===== config.mk =====
export PLATFORM = ihp-sg13g2
export DESIGN_NAME = fifo_rd_streamer
export DESIGN_NICKNAME = d
export VERILOG_FILES = /design/src/rtl/fifo_rd_pkg.sv /design/src/rtl/fifo_rd_skid.sv /design/src/rtl/fifo_rd_streamer.sv
export SDC_FILE = /design/constraint.sdc
export NUM_CORES = 1
export LEC_CHECK = 0
export ABC_AREA = 1
export BUFFER_PORTS_ARGS = -buffer_cell sg13g2_buf_2
export CORE_MARGIN = 24
export CORE_UTILIZATION = 52
export CTS_CLUSTER_DIAMETER = 40
export DETAILED_ROUTE_END_ITERATION = 12
export PLACE_DENSITY = 0.79
export SYNTH_ARGS = -nofsm -noshare
export SYNTH_HDL_FRONTEND = slang
export SYNTH_SLANG_ARGS = --single-unit

===== constraint.sdc =====
create_clock -name clk -period 1.1 [get_ports clk]
set_input_delay 0.055 -clock clk [delete_from_list [all_inputs] [get_ports clk]]
set_output_delay 0.055 -clock clk [all_outputs]
set_load 0.01 [all_outputs]

===== src/rtl/fifo_rd_pkg.sv =====
// Shared types and constants for the FIFO read-side streamer.
package fifo_rd_pkg;

    // Burst sequencing states.
    typedef enum logic [1:0] {
        IDLE,
        RUN,
        FLUSH,
        DONE
    } state_t;

    // Number of beats the skid buffer can hold.
    localparam int SKID_DEPTH = 2;
    // Width of the skid occupancy count (holds 0..SKID_DEPTH).
    localparam int SKID_CNT_W = $clog2(SKID_DEPTH + 1);

endpackage


===== src/rtl/fifo_rd_skid.sv =====
// Two-entry skid buffer between the FIFO read port and the output stream.
// Entry 0 is the head and drives the stream. Push and pop may happen in the
// same cycle. When FIFO_RD_STREAMER_PARITY_EN is defined, a parity bit is
// stored next to each data word.
module fifo_rd_skid
    import fifo_rd_pkg::*;
#(
    parameter int W = 16
) (
    input  logic                  clk,
    input  logic                  rst_n,
    input  logic                  push,
    input  logic [W-1:0]          push_data,
`ifdef FIFO_RD_STREAMER_PARITY_EN
    input  logic                  push_parity,
    output logic                  head_parity,
`endif
    input  logic                  pop,
    output logic [W-1:0]          head_data,
    output logic [SKID_CNT_W-1:0] count
);

`ifdef FIFO_RD_STREAMER_PARITY_EN
    localparam int EW = W + 1;
`else
    localparam int EW = W;
`endif

    logic [EW-1:0] din;
    logic [EW-1:0] mem [SKID_DEPTH];

`ifdef FIFO_RD_STREAMER_PARITY_EN
    assign din         = {push_parity, push_data};
    assign head_data   = mem[0][W-1:0];
    assign head_parity = mem[0][W];
`else
    assign din         = push_data;
    assign head_data   = mem[0];
`endif

    // Shift-register FIFO: pops move entry 1 down to the head.
    always_ff @(posedge clk or negedge rst_n) begin
        if (!rst_n) begin
            // NOTE: storage is reset here because the head entry is a visible output (m_data must read 0 out of reset).
            mem[0] <= '0;
            mem[1] <= '0;
            count  <= '0;
        end else begin
            case ({push, pop})
                2'b10: begin
                    if (count == '0) mem[0] <= din;
                    else             mem[1] <= din;
                    count <= count + SKID_CNT_W'(1);
                end
                2'b01: begin
                    mem[0] <= mem[1];
                    count  <= count - SKID_CNT_W'(1);
                end
                2'b11: begin
                    if (count == SKID_CNT_W'(SKID_DEPTH)) begin
                        mem[0] <= mem[1];
                        mem[1] <= din;
                    end else begin
                        mem[0] <= din;
                    end
                end
                default: ;
            endcase
        end
    end

endmodule


===== src/rtl/fifo_rd_streamer.sv =====
// Read-side consumer of the synchronous FIFO: drains a requested burst and
// presents it on a valid/ready stream with a last-beat marker. The FIFO's
// one-cycle read latency and sink back-pressure are absorbed by a two-entry
// skid buffer. Optional parity output: FIFO_RD_STREAMER_PARITY_EN.
module fifo_rd_streamer
    import fifo_rd_pkg::*;
#(
    parameter int FIFO_WIDTH = 16,
    parameter int MAX_BURST  = 256,
    parameter int CNT_W      = $clog2(MAX_BURST + 1)
) (
    input  logic                  clk,
    input  logic                  rst_n,
    input  logic                  start,
    input  logic [CNT_W-1:0]      burst_len,
    output logic                  busy,
    output logic                  done,
    output logic                  fifo_rd_en,
    input  logic [FIFO_WIDTH-1:0] fifo_data_out,
    input  logic                  fifo_empty,
    input  logic                  fifo_underflow,
    output logic                  m_valid,
    output logic [FIFO_WIDTH-1:0] m_data,
    output logic                  m_last,
    input  logic                  m_ready,
`ifdef FIFO_RD_STREAMER_PARITY_EN
    output logic                  m_parity,
`endif
    output logic                  err_underflow
);

    state_t                state;
    logic [CNT_W-1:0]      length;
    logic [CNT_W-1:0]      issued;
    logic [CNT_W-1:0]      sent;
    logic                  in_flight;
    logic [SKID_CNT_W-1:0] skid_count;
    logic [SKID_CNT_W:0]   occupancy;
    logic                  start_acc;
    logic                  pop;

    assign start_acc = start && (state == IDLE);
    assign m_valid   = (skid_count != '0);
    assign pop       = m_valid && m_ready;
    assign m_last    = m_valid && (sent == length - CNT_W'(1));

    // Words already committed to the skid buffer (stored or in flight), minus
    // the beat leaving this cycle, so a draining buffer can refill every cycle.
    assign occupancy = {1'b0, skid_count}
                     + {{SKID_CNT_W{1'b0}}, in_flight}
                     - {{SKID_CNT_W{1'b0}}, pop};

    assign fifo_rd_en = (state == RUN) && !fifo_empty && (issued < length)
                     && (occupancy < (SKID_CNT_W + 1)'(SKID_DEPTH));

    // Burst sequencing with registered busy/done.
    always_ff @(posedge clk or negedge rst_n) begin
        if (!rst_n) begin
            // NOTE: sequential state uses non-blocking assignments so every register samples pre-edge values.
            state <= IDLE;
            busy  <= 1'b0;
            done  <= 1'b0;
        end else begin
            case (state)
                IDLE: begin
                    if (start) begin
                        if (burst_len != '0) begin
                            state <= RUN;
                            busy  <= 1'b1;
                        end else begin
                            state <= DONE;
                            done  <= 1'b1;
                        end
                    end
                end
                RUN: begin
                    if (issued == length) state <= FLUSH;
                end
                FLUSH: begin
                    if (sent == length) begin
                        state <= DONE;
                        busy  <= 1'b0;
                        done  <= 1'b1;
                    end
                end
                DONE: begin
                    state <= IDLE;
                    done  <= 1'b0;
                end
                default: state <= IDLE;
            endcase
        end
    end

    // Latched burst length plus issued/sent counters, cleared on an accepted start.
    always_ff @(posedge clk or negedge rst_n) begin
        if (!rst_n) begin
            length <= '0;
            issued <= '0;
            sent   <= '0;
        end else if (start_acc) begin
            length <= burst_len;
            issued <= '0;
            sent   <= '0;
        end else begin
            if (fifo_rd_en) issued <= issued + CNT_W'(1);
            if (pop)        sent   <= sent + CNT_W'(1);
        end
    end

    // Read-in-flight tracking and the sticky underflow flag.
    always_ff @(posedge clk or negedge rst_n) begin
        if (!rst_n) begin
            in_flight     <= 1'b0;
            err_underflow <= 1'b0;
        end else begin
            in_flight <= fifo_rd_en;
            if (start_acc)      err_underflow <= 1'b0;
            if (fifo_underflow) err_underflow <= 1'b1;
        end
    end

    fifo_rd_skid #(
        .W (FIFO_WIDTH)
    ) u_skid (
        .clk         (clk),
        .rst_n       (rst_n),
        .push        (in_flight),
        .push_data   (fifo_data_out),
`ifdef FIFO_RD_STREAMER_PARITY_EN
        .push_parity (^fifo_data_out),
        .head_parity (m_parity),
`endif
        .pop         (pop),
        .head_data   (m_data),
        .count       (skid_count)
    );

endmodule


Yosys cells after proc, flatten, opt, wreduce, memory -nomap -nowiden
Index checks and enable logic that the tools add are counted.
{ "word_totals": {"out_inout_bits": 22, "in_bits": 31, "elab_cells": 88, "regBits": 67} }
{ "classes": {"magnitude_cmp": 2, "mux": 26, "reduce_logical": 24, "n_addsub": 7, "eq_ne": 18} }
{ "op_table": {"columns": ["op", "n"], "rows": [
  ["2-to-1 mux 16 bit", 4],
  ["one-hot mux 16 bit (3 select lines)", 1],
  ["2-to-1 mux 9 bit", 4],
  ["one-hot mux 16 bit (2 select lines)", 1],
  ["== test 9 bit", 3],
  ["adder 9 x 1 -> 9 bit, second input constant", 2],
  ["nonzero test 2 bit", 7],
  ["== test 2 bit, second input constant", 5],
  ["less-than comparator 9 bit", 1],
  ["nonzero test 9 bit", 1],
  ["subtractor 9 x 1 -> 9 bit, second input constant", 1],
  ["2-to-1 mux 1 bit", 8],
  ["2-to-1 mux 2 bit", 4],
  ["!= test 2 x 1 -> 1 bit, second input constant", 4],
  ["!= test 2 bit, second input constant", 4],
  ["one-hot mux 2 bit (4 select lines)", 1],
  ["AND reduction 4 bit", 2],
  ["logical AND 1 bit", 6],
  ["AND reduction 3 bit", 2],
  ["nonzero test 3 bit", 2],
  ["== test 2 x 1 -> 1 bit, second input constant", 2],
  ["logical NOT 2 bit", 2],
  ["one-hot mux 2 bit (2 select lines)", 1],
  ["adder 2 x 1 -> 3 bit", 1],
  ["8 further kinds", 8]
]} }

Depth between registers and ports, before layout
Gate-level depths: netlist of run 1.
{ "logic_depth": {"depth_word": 7, "mapped_depth": 12, "mapped_depth_nobuf": 12} }

Hierarchy
From an unflattened synthesis of run 1, not the netlist that was laid out.
{ "hier_totals": {"cells_unflattened": 484, "area_unflattened_um2": 6798.3} }
{ "modules_own_cells": {"columns": ["module", "instances", "cells_per_inst", "seq_area_each_um2", "area_each_um2"], "rows": [
  ["fifo_rd_streamer", 1, 264, 1616.6, 3634.0],
  ["fifo_rd_skid", 1, 220, 1665.6, 3164.3]
]} }

Least setup slack after synthesis of run 1
No wires, ideal clock.
{ "synth_timing": {"path_kind": "flip-flop to flip-flop", "from": "register u_skid.count[0]", "to": "register sent[7]", "slack_ns": 0.067, "stages_incl_launch_ff": 11, "required_time_ns": 0.981, "n_path_buf": 0, "setup_time_ns": 0.119, "arrival_time_ns": 0.914, "cell_sequence": "dfrbpq_1 -> inv_2 -> a21oi_2 -> nand3_1 -> nor2b_2 -> nand2_2 -> nor2_2 -> nand2_2 -> nor2b_2 -> nand2_1 -> nor2b_1"} }
{ "synth_between": {"elab_chain_len": 3} }
{ "synth_lines": {"columns": ["item", "line", "rtl"], "rows": [
  ["from (decl)", "fifo_rd_skid.sv:20", "output logic [SKID_CNT_W-1:0] count"],
  ["from (signal assigned)", "fifo_rd_skid.sv:53", "count <= count + SKID_CNT_W'(1);"],
  ["from (signal assigned)", "fifo_rd_skid.sv:57", "count <= count - SKID_CNT_W'(1);"],
  ["nonzero test 2 bit", "fifo_rd_streamer.sv:43", "assign m_valid = (skid_count != '0);"],
  ["logical AND 1 bit", "fifo_rd_streamer.sv:44", "assign pop = m_valid && m_ready;"],
  ["nonzero test 2 bit (no source line)", null, null],
  ["to (signal assigned)", "fifo_rd_streamer.sv:107", "if (pop) sent <= sent + CNT_W'(1);"],
  ["to (decl)", "fifo_rd_streamer.sv:35", "logic [CNT_W-1:0] sent;"]
]} }
Every way passes these cells.
A chain may end at the register's enable or synchronous reset.

Worst setup path in the final report of run 1
{ "layout_timing": {"from": "register length[1]", "to": "output m_last"} }
{ "layout_between": {"elab_chain_len": 3} }
{ "layout_lines": {"columns": ["item", "line", "rtl"], "rows": [
  ["from (decl)", "fifo_rd_streamer.sv:33", "logic [CNT_W-1:0] length;"],
  ["from (signal assigned)", "fifo_rd_streamer.sv:102", "length <= burst_len;"],
  ["subtractor 9 x 1 -> 9 bit", "fifo_rd_streamer.sv:45", "assign m_last = m_valid && (sent == length - CNT_W'(1));"],
  ["== test 9 bit", "fifo_rd_streamer.sv:45", null],
  ["logical AND 1 bit", "fifo_rd_streamer.sv:45", null],
  ["to (decl)", "fifo_rd_streamer.sv:24", "output logic m_last,"]
]} }
Every way passes these cells.

==> results of run 1 <==
[layout by cell type, fill, tap and decap left out, types with 11 or more instances in the layout]
| cell type | instances |
|---|---|
| buf_1 | 80 |
| buf_2 | 72 |
| nand2_1 | 57 |
| dfrbpq_1 | 54 |
| inv_1 | 44 |
| o21ai_1 | 29 |
| dlygate4sd3_1 | 27 |
| nor2_1 | 25 |
| buf_8 | 24 |
| mux2_1 | 21 |
| a22oi_1 | 18 |
| nand2_2 | 15 |
| nor2_2 | 14 |
| nand3_1 | 13 |
| nand4_1 | 13 |
| dfrbpq_2 | 13 |
| a21oi_1 | 11 |
[report_power, final]
| part | switching, W | internal (W) |
|---|---|---|
| clock network | 0.000732 | 0.00113 |
| registers | 0.000457 | 0.00461 |
| logic | 0.00190 | 0.00173 |
| total | 0.00309 | 0.00747 |
[cells by family after synthesis]
logic type	count (synthesis)	synth area share
AOI/OAI and AO/OA	64	0.0990
xor gates and xnor gates	14	0.0324
buffers and inverters	66	0.0671
DFF	67	0.523
muxes	21	0.0607
and+or+nand+nor	164	0.218
[Yosys cell counts, types with 2 or more instances]
cell type	instances	area (um^2)
a21oi_1	15	136
a22oi_1	18	195
buf_1	23	167
buf_2	2	18.1
dfrbpq_1	67	3280
inv_1	36	196
inv_2	4	29.0
mux2_1	21	381
nand2_1	66	479
nand2_2	6	65.3
nand2b_1	8	72.6
nand3_1	13	118
nand4_1	13	142
nor2_1	34	247
nor2_2	5	54.4
nor2b_1	3	27.2
nor2b_2	3	38.1
nor3_1	8	72.6
nor4_1	2	21.8
o21ai_1	29	263
xnor2_1	8	116
xor2_1	6	87.1
[path summary, 6_finish.rpt]
check | slack (ns) | endpoint | cells past startpoint | startpoint
worst max-delay path | -0.27 | m_last | 10 | length[1]$_DFFE_PN0P_
max in group asynchronous | 0.32 | u_skid.mem[15]$_DFFE_PN0P_ | 4 | rst_n
worst min register to register | 0.30 | issued[2]$_DFFE_PN0P_ | 2 | issued[2]$_DFFE_PN0P_
min in group asynchronous | 0.35 | done$_DFFE_PN0P_ | 2 | rst_n
worst min-delay path | 0.04 | u_skid.count[1]$_DFFE_PN0P_ | 3 | m_ready
worst max register to register | -0.16 | in_flight$_DFF_PN0_ | 16 | length[1]$_DFFE_PN0P_
[registers in the layout (all words and copies together), names as in the netlist]
name,count
u_skid.head_data,16
u_skid.mem,16
issued,9
length,9
sent,9
state,2
u_skid.count,2
busy,1
done,1
err_underflow,1
in_flight,1
[layout make-up]
class                      instances  area (um^2)  share of cell area
clock buffer                      17          392              0.0456
clock inverter                    13         70.8             0.00824
inverter                          41          252              0.0294
multi-input combinational        263         2670               0.311
sequential                        67         3310               0.385
timing repair buffer             189         1890               0.220
[critical path: stages, from the launching register on]
cell and delay (ns):
dfrbpq_2 0.19, inv_2 0.04, nand2_2 0.06, nor2_2 0.06, nand2b_1 0.09, nor2_2 0.08, nand2b_1 0.11, o21ai_1 0.12
nand2_1 0.07, nor2_1 0.07, buf_2 0.10
[repair_timing]
action / 4_1_cts / 5_1_grt
pin swaps: 20 / 18
cloned: 0 / 0
hold buffers: 27 / 0
setup buffers: 29 / 10
setup endpoints to repair: 15 / 36
gates resized for setup: 35 / 32
hold endpoints to repair: 43 / 0
[routing by layer]
metal / wire [um] / track usage
Metal2: 7600 / 0.212
Metal3: 5820 / 0.114
Metal5: 6 / 0
Metal4: 659 / 0.000186
[metrics by stage]
stage | worst slack (ns) | cells | total power, W | hold slack (ns) | TNS [ns]
2_1_floorplan | 0.0671 | 396 | 0.00684 | 0.152 | 0
3_3_place_gp | -0.00702 | 499 | 0.00787 | 0.217 | -0.00702
3_5_place_dp | -0.0676 | 499 | 0.00802 | 0.219 | -0.523
4_1_cts | -0.246 | 583 | 0.0102 | 0.0286 | -1.54
5_1_grt | -0.358 | 590 | 0.0111 | 0.0373 | -3.50
6_report | -0.269 | 590 | 0.0106 | 0.0386 | -2.19
==> reports/metrics.yaml, run 1 <==
wl_um: 14100
vias: 3463
fin_area_um2: 8590
ant_nets: 0
antenna_found_initial: 0
die_w_um: 158
synth_area_per_cell_um2: 15.9
synth.ff_latch_count: 67
tightest_slew_ns: 0.237
hp-class: "in -> reg"
syn_nets: 427
status: "complete, but fails checks"
fanout_violations: 1
wire_per_inst_um: 23.9
drt_iter0_drc: 266
finalMaxSlewViolations: 0
max_cap_violations: 0
grt_max_degree: 17
firstDrtPassIters: 4
core_area_um2: 11600
cts_tree: "built"
grt_overflow: 0
grt_pass1_vias: 3316
cts_inserted_buffers: 17
ir_drop_v: 0.0167
start_kind: "flip-flop"
fin_nets: 610
ys.flop_type: "dfrbpq_1"
setup.worst_path.end_class: "output pin"
gr-usage-all-layers: 0.0786
place_area_um2: 7180
rsz0062_at_grt: "yes"
drc: 0
cts.path.max_buffers: 2
setup_viol: 15
synthCells: 396
p_per_area_nw_per_um2: 1230
hpwl_um: 9550
syn_area_um2: 6280
std_cell_rows: 28
fin_crit_sh: 1.24
die_height_um: 158
arrival_ns: 1.31
clockRootBuffer: "buf_4"
start_util: 0.542
post-route-util: 0.741
pin_count: 53
required_ns: 1.04
fin_crit_ns: 1.37
grt_pass1_wl_um: 21800
insertedDiodeCount: 0
synth.distinct_cells: 28
p_leak_nw: 264
relSlewSlack: 0.905
hold_violations: 0
crit_fanout: 3
clkSinkCount: 67
gp_congestion: 0.510
max_freq_mhz: 731
path_class: "reg -> out"
violations: "fanout limit, setup timing"
drive_gt1_frac: 0.271
path_clk_slew_ns: 0.03
vias_per_cell: 5.87
io_buffers: 52
clock_latency_ns: 0.34
synth-seq-area-share: 0.523
finClkSkew_ns: 0.00797
htreeDepth: 4
num-fill-cells: 465
ys_warn_count: 1
setup_slack_ns: -0.269
syn_to_final_growth_pct: 36.8
taps: 0
dieArea_um2: 24900
Power figures use the tool's default switching activity.
==> run 2, diff against run 1 <==
--- a/config.mk
+++ b/config.mk
@@ -5,13 +5,12 @@
 export SDC_FILE = /design/constraint.sdc
 export NUM_CORES = 1
 export LEC_CHECK = 0
-export ABC_AREA = 1
 export BUFFER_PORTS_ARGS = -buffer_cell sg13g2_buf_2
 export CORE_MARGIN = 24
 export CORE_UTILIZATION = 52
 export CTS_CLUSTER_DIAMETER = 40
 export DETAILED_ROUTE_END_ITERATION = 12
-export PLACE_DENSITY = 0.79
+export PLACE_DENSITY = 0.78
 export SYNTH_ARGS = -nofsm -noshare
 export SYNTH_HDL_FRONTEND = slang
 export SYNTH_SLANG_ARGS = --single-unit
==> run 2 against run 1 <==
Clock-buffer cell count did not move; largest cell class unchanged; combinational power rose by 2%; the run still ends with fanout limit, setup timing unresolved; critical endpoint unchanged; synthesized cell count fell by 1.0%.
==> reports/metrics.yaml, run 2 <==
status: "complete, but fails checks"
violations: "fanout limit, setup timing"
regToRegEndpoint: "issued[1]$_DFFE_PN0P_"
cp_slowest_cell: "dfrbpq_2"
dp_cells: 490
fin_crit_sh: 1.30
synthTopCellsByCount: "dfrbpq_1 (67), o21ai_1 (58), nand2_1 (30), inv_1 (28), buf_1 (24)"
hold_path_startpoint: "start"
clockRootBuffer: "buf_4"
hold_violations: 0
finClkSkew_ns: 0.00400
setup_slack_ns: -0.333
hpwl_um: 10300
std_cell_rows: 28
ff2ff_setup_slack_ns: -0.20
gr-usage-all-layers: 0.0754
start_kind: "flip-flop"
firstDrtPassIters: 4
fin_area_um2: 8510
dieArea_um2: 25500
syn_nets: 423
hp-class: "in -> reg"
synthMostInstantiatedCell: "dfrbpq_1"
critPathMaxStageDelay_ns: 0.21
max_freq_mhz: 698
rsz0062_at_grt: "yes"
io_buffers: 52
die_w_um: 160
synth_area_per_cell_um2: 16.5
syn_area_um2: 6470
grt_overflow: 0
fin_cells: 569
cts_inserted_buffers: 17
final_cell_mix: "buf_2 (71), buf_1 (70), o21ai_1 (58)"
ant_nets: 0
synthCells: 392
syn_to_final_growth_pct: 31.5
clkSinkCount: 67
tightest_slew_ns: 0.275
taps: 0
cts.path.max_buffers: 2
wl_um: 14200
path_class: "reg -> out"
fin_crit_ns: 1.43
ys.flop_type: "dfrbpq_1"
drt_iter0_drc: 226
drc: 0
cts_tree: "built"
synth.largest_area_cell: "dfrbpq_1"
synth_area_leaders: "dfrbpq_1 (51%), o21ai_1 (8.1%), nand2_1 (3.4%)"
grt_pass1_wl_um: 22300
p_per_area_nw_per_um2: 1250
arrival_ns: 1.38
pin_count: 53
htreeDepth: 4
setup_viol: 14
antenna_found_initial: 0
max_cap_violations: 0
finalMaxSlewViolations: 0
setup.worst_path.end_class: "output pin"
vias_per_cell: 6.02
insertedDiodeCount: 0
ys_warn_count: 1
ir_drop_v: 0.0264
fin_nets: 589
start_util: 0.549
gp_congestion: 0.509
grt_pass1_vias: 3411
r2r_start: "length[2]$_DFFE_PN0P_"
synth.distinct_cells: 34
place_area_um2: 7290
relSlewSlack: 0.890
clock_latency_ns: 0.33
synth.ff_latch_count: 67
synth_top_cell_area_share: 0.507
required_ns: 1.04
p_leak_nw: 275
drive_gt1_frac: 0.232
worstPathCellList: "xor2_1 -> buf_1 -> xnor2_1 -> nand4_1 -> nor4_2 -> buf_2"
fanout_violations: 1
wire_per_inst_um: 25.0
reg2reg_depth: 9
grt_max_degree: 17
die_height_um: 160
vias: 3427
crit_fanout: 5
holdPathStages: 4
path_clk_slew_ns: 0.03
holdPathEnd: "state[1]$_DFFE_PN0P_"
p_total_w: 0.0106
core_area_um2: 11800
layout_commonest_cell: "buf_2"
synth-seq-area-share: 0.507
## run 2: final cells by class
type                            instances  area (um^2)
Timing Repair Buffer                  180         1850
Multi-Input combinational cell        263         2740
Clock inverter                         13         70.8
Sequential cell                        67         3300
Inverter                               29          160
Fill cell                             507         3270
Clock buffer                           17          392
## run 2: what timing repair did
item | in CTS | in global routing
resized for setup | 23 | 22
setup buffers | 17 | 12
hold endpoints to repair | 44 | 0
hold buffers | 27 | 0
pin swaps | 20 | 26
endpoints found under the setup margin | 30 | 56
## run 2: metrics by stage
step	worst slack, ns	hold slack, ns	util	setup TNS, ns
finish	-0.333	0.0365	0.722	-2.12
global route	-0.448	0.0290	0.722	-2.79
CTS	-0.376	0.0176	0.714	-1.82
detailed placement	-0.150	0.228	0.618	-1.56
global placement	-0.0839	0.217	0.618	-0.707
floorplan	-0.00911	0.151	-	-0.0911
## run 2: routing by layer
| metal | wire, um | track usage | vias up | part of all wire |
|---|---|---|---|---|
| Metal1 | - | - | 1720 | - |
| Metal2 | 8160 | 0.209 | 1568 | 0.57 |
| Metal3 | 5400 | 0.105 | 137 | 0.38 |
| Metal4 | 661 | 0 | 2 | 0.046 |
| Metal5 | 15 | 0 | - | 0.0011 |
## run 2: worst max path at each step
stage                                     start                               end  slack (ns)  depth (start not counted)
floorplan           u_skid.count[0]$_DFFE_PN0P_  u_skid.head_data[10]$_DFFE_PN0P_      -0.009                          8
global placement          length[7]$_DFFE_PN0P_             issued[3]$_DFFE_PN0P_       -0.08                          6
detailed placement        length[7]$_DFFE_PN0P_             issued[1]$_DFFE_PN0P_       -0.15                          6
CTS                       length[1]$_DFFE_PN0P_                            m_last       -0.38                          7
global route                sent[8]$_DFFE_PN0P_                            m_last       -0.45                          6
finish                    length[8]$_DFFE_PN0P_                            m_last       -0.33                          6
## run 2: critical path: cells and delay by family, from the launching register on
family	cells	cell delay, ns
AND/OR/NAND/NOR	2	0.34
flip-flops	1	0.21
XOR/XNOR	2	0.27
buffers and inverters	2	0.23
## run 2: cells by family after synthesis
group,count (synthesis),share of synthesized area
mux,7,0.0196
compound gates,95,0.145
buf+inv,62,0.0830
xor+xnor,27,0.0606
flops,67,0.507
simple gates,134,0.185
## run 2: power breakdown
| group | switching, W | internal, W |
|---|---|---|
| registers | 0.000429 | 0.00465 |
| clock network | 0.000710 | 0.00113 |
| logic | 0.00192 | 0.00177 |
| total | 0.00306 | 0.00756 |
==> run 3, diff against run 2 <==
--- a/config.mk
+++ b/config.mk
@@ -5,12 +5,13 @@
 export SDC_FILE = /design/constraint.sdc
 export NUM_CORES = 1
 export LEC_CHECK = 0
-export BUFFER_PORTS_ARGS = -buffer_cell sg13g2_buf_2
 export CORE_MARGIN = 24
-export CORE_UTILIZATION = 52
+export CORE_UTILIZATION = 56
 export CTS_CLUSTER_DIAMETER = 40
 export DETAILED_ROUTE_END_ITERATION = 12
-export PLACE_DENSITY = 0.78
+export DONT_BUFFER_PORTS = 1
+export PLACE_DENSITY = 0.77
+export RECOVER_POWER = 50
 export SYNTH_ARGS = -nofsm -noshare
 export SYNTH_HDL_FRONTEND = slang
 export SYNTH_SLANG_ARGS = --single-unit
==> run 3 against run 2 <==
The flow finishes with violations (hold timing, fanout limit, setup timing); fmax fell by 4.1%; global-route usage is 0.31 points higher; critical path depth up 2.
==> reports/metrics.yaml, run 3 (same netlist as run 2, synthesis figures left out) <==
hpwl_um: 8720
gr-usage-all-layers: 0.0785
insertedDiodeCount: 0
grt_max_degree: 68
htreeDepth: 4
status: "complete, but fails checks"
route.metal4.wl_um: 945
cp_slowest_cell: "dfrbpq_2"
path_class: "reg -> out"
fin_cells: 523
tightest_slew_ns: 0.323
vias: 3319
required_ns: 1.04
start_util: 0.592
r2r_start: "length[4]$_DFFE_PN0P_"
io_buffers: 0
ant_nets: 0
p_per_area_nw_per_um2: 1310
pre_cts_ws_ns: -0.0953
route.metal3.wl_um: 5390
setup.worst_path.end_class: "output pin"
fanout_violations: 1
gp_congestion: 0.509
die_height_um: 156
critPathMaxStageDelay_ns: 0.20
wire_per_inst_um: 27.1
setup_tns_ns: -4.28
seqCellArea_um2: 3310
drive_gt1_frac: 0.168
firstDrtPassIters: 5
core_area_um2: 10900
regToRegEndpoint: "state[0]$_DFFE_PN0P_"
grt_overflow: 0
multi_input_area_um2: 2740
final_cell_mix: "buf_1 (69), o21ai_1 (58), dfrbpq_1 (54)"
arrival_ns: 1.44
rsz0062_at_grt: "yes"
drt-metal2-wl_um: 7780
num-fill-cells: 424
p_leak_nw: 244
hold_ws_ns: -0.170
hold_buffers: 28
finClkSkew_ns: 0.00682
start_kind: "flip-flop"
max_cap_violations: 0
clock_latency_ns: 0.33
max_freq_mhz: 669
die_w_um: 156
wl_um: 14200
dieArea_um2: 24200
violations: "hold timing, fanout limit, setup timing"
taps: 0
cts.path.max_buffers: 2
p_total_w: 0.0108
grt_pass1_wl_um: 21500
drc: 0
fin_crit_ns: 1.49
layout_commonest_cell: "buf_1"
hold_violations: 67
top_layer_used: "Metal5"
finalMaxSlewViolations: 0
crit_fanout: 3
syn_to_final_growth_pct: 27.0
setup_viol: 16
worstPathCellList: "buf_8 -> buf_8 -> nor4_2 -> buf_2 -> xnor2_1 -> a22oi_1 -> nor4_2 -> buf_2"
grt_pass1_vias: 3229
cts_inserted_buffers: 17
clkSinkCount: 67
reg2reg_depth: 12
cts_tree: "built"
pin_count: 53
antenna_found_initial: 0
setup_slack_ns: -0.394
drt_iter0_drc: 284
vias_per_cell: 6.35
fin_crit_sh: 1.36
path_clk_slew_ns: 0.04
relSlewSlack: 0.871
dp_cells: 431
ff2ff_setup_slack_ns: -0.35
fin_nets: 543
std_cell_rows: 27
hp-class: "in -> async"
clockRootBuffer: "buf_4"
ir_drop_v: 0.0227
run 3: what timing repair did:
action,4_1_cts,5_1_grt
gates resized for setup,28,29
endpoints found under the hold margin,113,67
pin swaps,18,11
setup buffers,32,11
endpoints found under the setup margin,27,61
run 3: final cells by class:
| type | instances | share of cell area |
|---|---|---|
| inverters | 29 | 0.0207 |
| multi-input cells | 263 | 0.333 |
| repair buffers | 134 | 0.188 |
| clock inverters | 13 | 0.00861 |
| flip-flops and latches | 67 | 0.402 |
| clock buffers | 17 | 0.0477 |
run 3: worst max-delay path, delay by kind of cell (launching register included):
kind,cells,cell delay [ns]
and+or+nand+nor,2,0.33
buffers and inverters,4,0.40
DFF,1,0.20
AOI/OAI and AO/OA,1,0.09
xor gates and xnor gates,1,0.09
run 3: power breakdown:
group	internal (W)	total (W)	switching, W
clock	0.00113	0.00186	0.000733
combinational	0.00187	0.00373	0.00186
sequential	0.00466	0.00518	0.000523
total	0.00765	0.0108	0.00311
run 3: through the flow:
stage	utilization	instance area [um^2]
2_1_floorplan	-	6470
3_3_place_gp	0.616	6730
3_5_place_dp	0.616	6730
4_1_cts	0.732	8000
5_1_grt	0.753	8220
6_report	0.753	8220
run 3: worst max path at each step:
stage                                      from                          endpoint  slack (ns)  cells after the start
floorplan           u_skid.count[0]$_DFFE_PN0P_  u_skid.head_data[10]$_DFFE_PN0P_      -0.009                      8
detailed placement        length[4]$_DFFE_PN0P_             issued[2]$_DFFE_PN0P_        -0.1                      6
CTS                       length[0]$_DFFE_PN0P_                            m_last       -0.38                      7
global placement          length[8]$_DFFE_PN0P_             issued[4]$_DFFE_PN0P_       -0.08                      6
finish                    length[4]$_DFFE_PN0P_                            m_last       -0.39                      8
global route              length[4]$_DFFE_PN0P_                            m_last       -0.49                      8
run 3: layer usage:
metal | GRT usage | up-vias
Metal5 | 0 | -
Metal1 | - | 1634
Metal3 | 0.113 | 177
Metal2 | 0.208 | 1505
Metal4 | 0.00474 | 3
